## config.mk

```make
export PLATFORM = asap7
export DESIGN_NAME = axi_lite_master_bridge
export DESIGN_NICKNAME = d
export VERILOG_FILES = /design/src/rtl/axi_lite_master_bridge_pkg.sv /design/src/rtl/axi_lite_master_bridge.sv
export SDC_FILE = /design/constraint.sdc
export NUM_CORES = 1
export LEC_CHECK = 0
export BUFFER_PORTS_ARGS = -buffer_cell BUFx4_ASAP7_75t_R
export CORE_MARGIN = 1.5
export CORE_UTILIZATION = 55
export CORNER = BC
export CTS_BUF_LIST = BUFx16f_ASAP7_75t_R
export CTS_CLUSTER_DIAMETER = 40
export DETAILED_ROUTE_END_ITERATION = 6
export MAX_ROUTING_LAYER = M5
export PLACE_DENSITY = 0.87
export SYNTH_ARGS = -nofsm -noshare
export SYNTH_HDL_FRONTEND = slang
export SYNTH_SLANG_ARGS = --single-unit
```

## constraint.sdc

```tcl
# times in ps, capacitances in fF
create_clock -name ACLK -period 570 [get_ports ACLK]
set_clock_uncertainty 10 [all_clocks]
set_input_delay 114 -clock ACLK [delete_from_list [all_inputs] [get_ports ACLK]]
set_output_delay 114 -clock ACLK [all_outputs]
set_load 0.5 [all_outputs]
```

## src/rtl/axi_lite_master_bridge_pkg.sv

```systemverilog
// Shared definitions for the AXI-Lite master bridge.
// Holds bus widths, AXI response codes and the bridge FSM state type.
package axi_lite_master_bridge_pkg;

    localparam int AXI_ADDR_BITS = 32;
    localparam int AXI_DATA_BITS = 32;

    localparam logic [1:0] AXI_RESP_OKAY   = 2'b00;
    localparam logic [1:0] AXI_RESP_SLVERR = 2'b10;
    localparam logic [1:0] AXI_RESP_DECERR = 2'b11;

    typedef enum logic [2:0] {
        IDLE,
        RD_ADDR,
        RD_DATA,
        WR,
        WR_RESP
    } bridge_state_e;

endpackage

```

## src/rtl/axi_lite_master_bridge.sv

```systemverilog
// Core-request to AXI-Lite master bridge with one outstanding transaction.
// Every AXI and core output is a flop. Each flop is loaded from the next-state
// decode, so the outputs line up with the state register without a comb path.
// Optional feature: define AXI_MASTER_TIMEOUT_EN to abort any transaction that
// is still outstanding TIMEOUT_CYCLES cycles after acceptance. The abort
// returns an error response.
module axi_lite_master_bridge
    import axi_lite_master_bridge_pkg::*;
#(
    parameter int TIMEOUT_CYCLES = 256
) (
    input  logic                       ACLK,
    input  logic                       ARESETn,
    // core request
    input  logic                       req_valid,
    output logic                       req_ready,
    input  logic                       req_we,
    input  logic [AXI_ADDR_BITS-1:0]   req_addr,
    input  logic [AXI_DATA_BITS-1:0]   req_wdata,
    input  logic [AXI_DATA_BITS/8-1:0] req_wstrb,
    // core response
    output logic                       resp_valid,
    output logic [AXI_DATA_BITS-1:0]   resp_rdata,
    output logic                       resp_err,
    // AXI read channels
    output logic [AXI_ADDR_BITS-1:0]   ARADDR,
    output logic                       ARVALID,
    input  logic                       ARREADY,
    input  logic [AXI_DATA_BITS-1:0]   RDATA,
    input  logic [1:0]                 RRESP,
    input  logic                       RVALID,
    output logic                       RREADY,
    // AXI write channels
    output logic [AXI_ADDR_BITS-1:0]   AWADDR,
    output logic                       AWVALID,
    input  logic                       AWREADY,
    output logic [AXI_DATA_BITS-1:0]   WDATA,
    output logic [AXI_DATA_BITS/8-1:0] WSTRB,
    output logic                       WVALID,
    input  logic                       WREADY,
    input  logic [1:0]                 BRESP,
    input  logic                       BVALID,
    output logic                       BREADY
);

    bridge_state_e              state_q, state_d;
    logic                       aw_done_q, aw_done_d;
    logic                       w_done_q, w_done_d;
    logic                       resp_fire;
    logic                       resp_err_d;
    logic [AXI_DATA_BITS-1:0]   resp_rdata_d;
    logic                       accept;
    logic                       timeout;

    assign accept = req_valid && req_ready;

    // A zero limit would abort a transaction on the same edge that accepts it.
    if (TIMEOUT_CYCLES < 1) begin : g_bad_timeout
        $error("TIMEOUT_CYCLES must be at least 1");
    end

`ifdef AXI_MASTER_TIMEOUT_EN
    localparam int TMO_W = $clog2(TIMEOUT_CYCLES + 1);
    logic [TMO_W-1:0] tmo_cnt;

    // Counts busy cycles since acceptance. It fires on the TIMEOUT_CYCLES-th busy edge.
    always_ff @(posedge ACLK or negedge ARESETn) begin
        if (!ARESETn)
            tmo_cnt <= '0;
        else if (accept)
            tmo_cnt <= '0;
        else if (state_q != IDLE)
            tmo_cnt <= tmo_cnt + 1'b1;
    end

    assign timeout = (state_q != IDLE) && (tmo_cnt == TMO_W'(TIMEOUT_CYCLES - 1));
`else
    assign timeout = 1'b0;
`endif

    // State register and per-channel write completion flags.
    always_ff @(posedge ACLK or negedge ARESETn) begin
        if (!ARESETn) begin
            state_q   <= IDLE;
            aw_done_q <= 1'b0;
            w_done_q  <= 1'b0;
        end else begin
            state_q   <= state_d;
            aw_done_q <= aw_done_d;
            w_done_q  <= w_done_d;
        end
    end

    // Next-state decode, plus the response that the current cycle produces.
    always_comb begin
        state_d      = state_q;
        aw_done_d    = aw_done_q;
        w_done_d     = w_done_q;
        resp_fire    = 1'b0;
        resp_err_d   = 1'b0;
        resp_rdata_d = '0;
        case (state_q)
            IDLE: begin
                if (accept) begin
                    state_d   = req_we ? WR : RD_ADDR;
                    aw_done_d = 1'b0;
                    w_done_d  = 1'b0;
                end
            end
            RD_ADDR: begin
                if (ARVALID && ARREADY)
                    state_d = RD_DATA;
            end
            RD_DATA: begin
                if (RVALID && RREADY) begin
                    state_d      = IDLE;
                    resp_fire    = 1'b1;
                    resp_err_d   = (RRESP != AXI_RESP_OKAY);
                    resp_rdata_d = RDATA;
                end
            end
            WR: begin
                aw_done_d = aw_done_q || (AWVALID && AWREADY);
                w_done_d  = w_done_q  || (WVALID && WREADY);
                if (aw_done_d && w_done_d) begin
                    state_d   = WR_RESP;
                    aw_done_d = 1'b0;
                    w_done_d  = 1'b0;
                end
            end
            WR_RESP: begin
                if (BVALID && BREADY) begin
                    state_d    = IDLE;
                    resp_fire  = 1'b1;
                    resp_err_d = (BRESP != AXI_RESP_OKAY);
                end
            end
            default: state_d = IDLE;
        endcase
        // An abort overrides any handshake that completes on the same cycle.
        if (timeout) begin
            state_d      = IDLE;
            aw_done_d    = 1'b0;
            w_done_d     = 1'b0;
            resp_fire    = 1'b1;
            resp_err_d   = 1'b1;
            resp_rdata_d = '0;
        end
    end

    // Handshake outputs are flops loaded from the next-state decode.
    always_ff @(posedge ACLK or negedge ARESETn) begin
        if (!ARESETn) begin
            req_ready  <= 1'b0;
            ARVALID    <= 1'b0;
            RREADY     <= 1'b0;
            AWVALID    <= 1'b0;
            WVALID     <= 1'b0;
            BREADY     <= 1'b0;
            resp_valid <= 1'b0;
            resp_err   <= 1'b0;
            resp_rdata <= '0;
        end else begin
            req_ready  <= (state_d == IDLE);
            ARVALID    <= (state_d == RD_ADDR);
            RREADY     <= (state_d == RD_DATA);
            AWVALID    <= (state_d == WR) && !aw_done_d;
            WVALID     <= (state_d == WR) && !w_done_d;
            BREADY     <= (state_d == WR_RESP);
            resp_valid <= resp_fire;
            if (resp_fire) begin
                resp_err   <= resp_err_d;
                resp_rdata <= resp_rdata_d;
            end
        end
    end

    // Payload is captured only at acceptance, so it cannot move while its VALID is high.
    always_ff @(posedge ACLK or negedge ARESETn) begin
        if (!ARESETn) begin
            ARADDR <= '0;
            AWADDR <= '0;
            WDATA  <= '0;
            WSTRB  <= '0;
        end else if (accept) begin
            if (req_we) begin
                AWADDR <= req_addr;
                WDATA  <= req_wdata;
                WSTRB  <= req_wstrb;
            end else begin
                ARADDR <= req_addr;
            end
        end
    end

endmodule

```

* Yosys cells after proc, flatten, opt, wreduce, memory -nomap -nowiden
Cells that the tools add are included.
** Word-level totals
- Register bits :: 145
- Input bits :: 113
- Output and inout port bits :: 140
- Word-level logic and storage cells :: 65
** Operators by class
- Eq/ne operators :: 8
- Mux-type cells :: 21
- Bitwise operators :: 1
- Reductions and logical operators :: 19
** Operators with widths (number)
- 2-to-1 mux 32 bit :: 2
- 2-to-1 mux 3 bit :: 5
- case mux 3 bit (5 select lines) :: 1
- == test 3 x 2 -> 1 bit (second input constant) :: 4
- logical AND 1 bit :: 9
- 2-to-1 mux 1 bit :: 8
- case mux 1 bit (2 select lines) :: 4
- == test 3 x 1 -> 1 bit (second input constant) :: 2
- == test 3 bit (second input constant) :: 2
- zero test 3 bit :: 2
- AND reduction 2 bit :: 2
- nonzero test 2 bit :: 2
- zero test 1 bit :: 2
- logical OR 1 bit :: 2
- 2-to-1 mux 2 bit :: 1
- NOT 1 bit :: 1

* Depth between registers and ports, before layout
- Depth in word-level cells :: 7
- Gate-level depth with buffers :: 7
- Mapped depth without buffers :: 5

* Worst setup path before layout
Ideal clock, no wire load.
- Path type :: input to register
- From :: in WREADY
- To :: reg AWVALID
- Setup time :: 14.9 ps
- Arrival :: 215.7 ps
- Data required time :: 545.1 ps
- Setup slack :: 329.5 ps
- Stages :: 6
- Buffers on the path :: 1
- Cell sequence :: INVx1 -> OA21x2 -> AO21x1 -> AO221x2 -> BUFx6f -> AND4x2
** Between the ends
- Longest elaborated chain between the ends :: 7
- Elaborated cells between the ends (all ways) :: 10
- Those cells by class :: eq/ne (1); mux (4); reduce/logical (5)
** Ends and longest elaborated chain
- start: declaration :: line axi_lite_master_bridge.sv:40 : input logic WREADY,
- logical AND 1 bit :: line axi_lite_master_bridge.sv:124 : w_done_d = w_done_q || (WVALID && WREADY);
- logical OR 1 bit :: line axi_lite_master_bridge.sv:124
- logical AND 1 bit :: line axi_lite_master_bridge.sv:125 : if (aw_done_d && w_done_d) begin
- 2-to-1 mux 3 bit :: line axi_lite_master_bridge.sv:125
- case mux 3 bit (5 select lines) :: line axi_lite_master_bridge.sv:102 : case (state_q)
- named net state_d[1] :: line axi_lite_master_bridge.sv:46 : bridge_state_e state_q, state_d;
- == test 3 x 2 -> 1 bit :: line axi_lite_master_bridge.sv:167 : AWVALID <= (state_d == WR) && !aw_done_d;
- logical AND 1 bit :: line axi_lite_master_bridge.sv:167
- end signal: assignment :: line axi_lite_master_bridge.sv:167
- end: declaration :: line axi_lite_master_bridge.sv:35 : output logic AWVALID,
The timed path passes the listed nets, and every way through them passes these cells.
A chain may end at the register's enable or synchronous reset.

* Worst setup path in the final report
- From :: in req_we
- To :: reg ARADDR[9]
** Between the ends
- Longest elaborated chain between the ends :: 2
** Ends and longest elaborated chain
- start: declaration :: line axi_lite_master_bridge.sv:17 : input logic req_we,
- NOT 1 bit (no source line)
- AND reduction 2 bit (no source line)
- end signal: assignment :: line axi_lite_master_bridge.sv:191 : ARADDR <= req_addr;
- end: declaration :: line axi_lite_master_bridge.sv:26 : output logic [AXI_ADDR_BITS-1:0] ARADDR,
No other way between the ends.

==> flow_summary.toml <==
[floorplanning]
num_io_pins = 253
design.core.area_um2 = 158
fp.dieH_um = 15.8
dieArea_um2 = 248
initial_core_util = 0.566
row_count = 46
die_w_um = 15.8

[setup_path]
rr_endpoint = "resp_rdata[5]"
cp.arrival_ps = 315
ff2ff_path_depth = 5
critPathCapture = "ARADDR[9]"
reg2reg_from = "state_q[1]"
startpoint = "req_we"
worstPathMaxFanout = 64
endpoint_kind = "flop"
cp-start-kind = "input pin"
r2r_setup_slack_ps = 309
critPathKind = "input pin to flop"
critPathRequiredTime_ps = 596

[run_status]
status = "finished clean"

[final_layout]
antenna-diode-count = 0
nets = 1094
layoutNonFillerInstCount = 1086
final_util = 0.816
syn_to_final_growth_pct = 44.2
final_layout_size_suffix_gt1_frac = 0.305

[grt]
grt.total_usage = 0.138
gr-total-overflow = 0
grt_pass1_wl_um = 3300
grt_pass1_vias = 6321
grt_max_degree = 137

[cts]
cts.clk_slew.worst_paths_ps = 10
cts-hold-fix-buffers = 0
cts_setup_buffers = 0
cts_buffers = 17
cts_root_buf = "BUFx16f"
clock_latency_ps = 47
cts_tree = "built"
clock_sinks = 144
clock_path_buffers = 2
cts_max_level = 4
cts_resized = 0

[flow_run]
max_cap_viol_count = 0

[power]
total_leakage_power_nw = 59.6
p_clk_frac = 0.226
ir_worst_vdd_mv = 4.01
seqPwrFrac = 0.374
p_sw_frac = 0.293
p_sw_uw = 604
p_comb_frac = 0.400
intPower_mw = 1.46
power_density_nw_per_um2 = 16000

[drt]
wl_m2_um = 673
dr.max_layer_used = "M5"
vias_per_cell = 5.98
dr.pass1.iters = 4
wl_m3_um = 943
wire_per_inst_um = 1.95
drt_iter0_drc = 218
drt-total-wl_um = 2120
num_vias = 6494
wl_m4_um = 302
drc = 0
drtAntennaViolNets = 0

[synth]
ys_warn_count = 1
synth_top_area_cell = "DFFASRHQNx1"
synthTopCellsByArea = "DFFASRHQNx1 61%, NOR2x1 10%, AO21x1 9.8%"
synth.distinct_cells = 28
avgSynthCellArea_um2 = 0.150
synth_top_area_share = 0.610
synth-seq-area-share = 0.610
synth.cell_area_um2 = 89.5
syn_inst = 595
synth_seq_cells = 144

[timing]
finalCritPeriodShare = 0.507
fin_ws_ps = 281
setup-violations-final = 0
tightest_slew_ps = 281
max_freq_ghz = 3.46
maxSlewViolCount = 0
tns_ps = 0
rsz0062_at_grt = "no"
hold_violations = 0
fin_crit_ps = 289
slew_headroom = 0.123

[placement]
hpwl_um = 1630
io_buffers = 252
dp.cells = 1052
dp_slack_ps = 249
gp_congestion = 0.623

[hold_path]
hold_path.class = "flop to flop"
area by class of cell:
class / count / area (um^2)
clock inverter: 15 / 1.17
sequential: 144 / 54.6
clock buffer: 17 / 5.45
timing repair buffer: 255 / 26.4
multi-input combinational: 270 / 26.0
tap: 92 / 2.68
fill: 702 / 29.1
tie: 144 / 6.30
inverter: 149 / 6.53
stage by stage:
step	power (mW)	hold slack (ps)	area [um^2]
4_1_cts	2.07	36.5	128
5_1_grt	2.13	37.6	129
2_1_floorplan	1.18	35.1	95.8
3_5_place_dp	1.60	35.9	122
6_report	2.06	36.4	129
3_3_place_gp	1.59	35.9	122
power groups by stage:
| stage | sequential [mW] | combinational (mW) | clock (mW) |
|---|---|---|---|
| after floorplan | 0.758 | 0.424 | 0 |
| after global placement | 0.772 | 0.817 | 0 |
| after detailed placement | 0.775 | 0.828 | 0 |
| after CTS | 0.771 | 0.833 | 0.468 |
| after global routing | 0.782 | 0.868 | 0.483 |
| final | 0.771 | 0.826 | 0.466 |
worst min-delay path by stage:
stage	from	endpoint	cells past startpoint
after floorplan	resp_rdata[0]	resp_rdata[0]	2
after CTS	resp_rdata[29]	resp_rdata[29]	2
after global routing	resp_rdata[26]	resp_rdata[26]	2
final	resp_rdata[29]	resp_rdata[29]	2
after global placement	resp_rdata[26]	resp_rdata[26]	2
after detailed placement	resp_rdata[29]	resp_rdata[29]	2
sequential cells by signal, summed over array words and instances (netlist names):
name / count
WDATA: 32
state_q: 2
w_done_q: 1
req_ready: 1
BREADY: 1
WSTRB: 4
AWVALID: 1
resp_rdata: 32
aw_done_q: 1
AWADDR: 32
resp_err: 1
ARVALID: 1
ARADDR: 32
RREADY: 1
WVALID: 1
resp_valid: 1
cells in the final DEF, fill, tap and decap left out, drive strengths merged:
cell type	n
AO32	1
NOR2	103
AO221	2
DFFASRHQN	144
TIEHI	144
OR2	3
AOI21	2
AND3	7
AO22	32
AO211	1
AND4	2
OA211	1
AO21	100
BUF	272
AND5	1
NAND2	7
OA21	4
OR3	2
INV	164
AOI22	1
OAI21	1
Yosys cell counts:
cell type      n
INVx1        148
DFFASRHQNx1  144
NOR2x1       103
AO21x1       100
AO22x1        32
BUFx2         24
NAND2x1        7
AND3x1         6
BUFx3          4
OA21x2         4
BUFx6f         3
OR2x2          3
AOI21x1        2
AND3x2         1
AND4x1         1
AND4x2         1
AND5x2         1
AO211x2        1
AO221x1        1
AO221x2        1
AO32x1         1
AOI22x1        1
INVx2          1
OA211x2        1
OAI21x1        1
OR3x1          1
OR3x2          1
TIEHIx1        1
logic make-up after synthesis:
kind of cell / after synthesis / synth area share
buffers and inverters: 180 / 0.101
AO/OA/AOI/OAI: 145 / 0.163
flip-flops: 144 / 0.610
other: 1 / 0.000489
AND/OR/NAND/NOR: 125 / 0.125
critical path, cell delays in order:
cell and delay, ps:
BUFx4 18, INVx1 7, AND3x2 79, NOR2x1 25
AO21x1 21
routing by layer:
layer  up-vias  GRT usage
M3         505      0.192
M2        3366      0.210
M5           0     0.0578
M6           0          -
M1        2445          -
M7           -          -
M4         178     0.0669
Power figures use the tool's default switching activity.
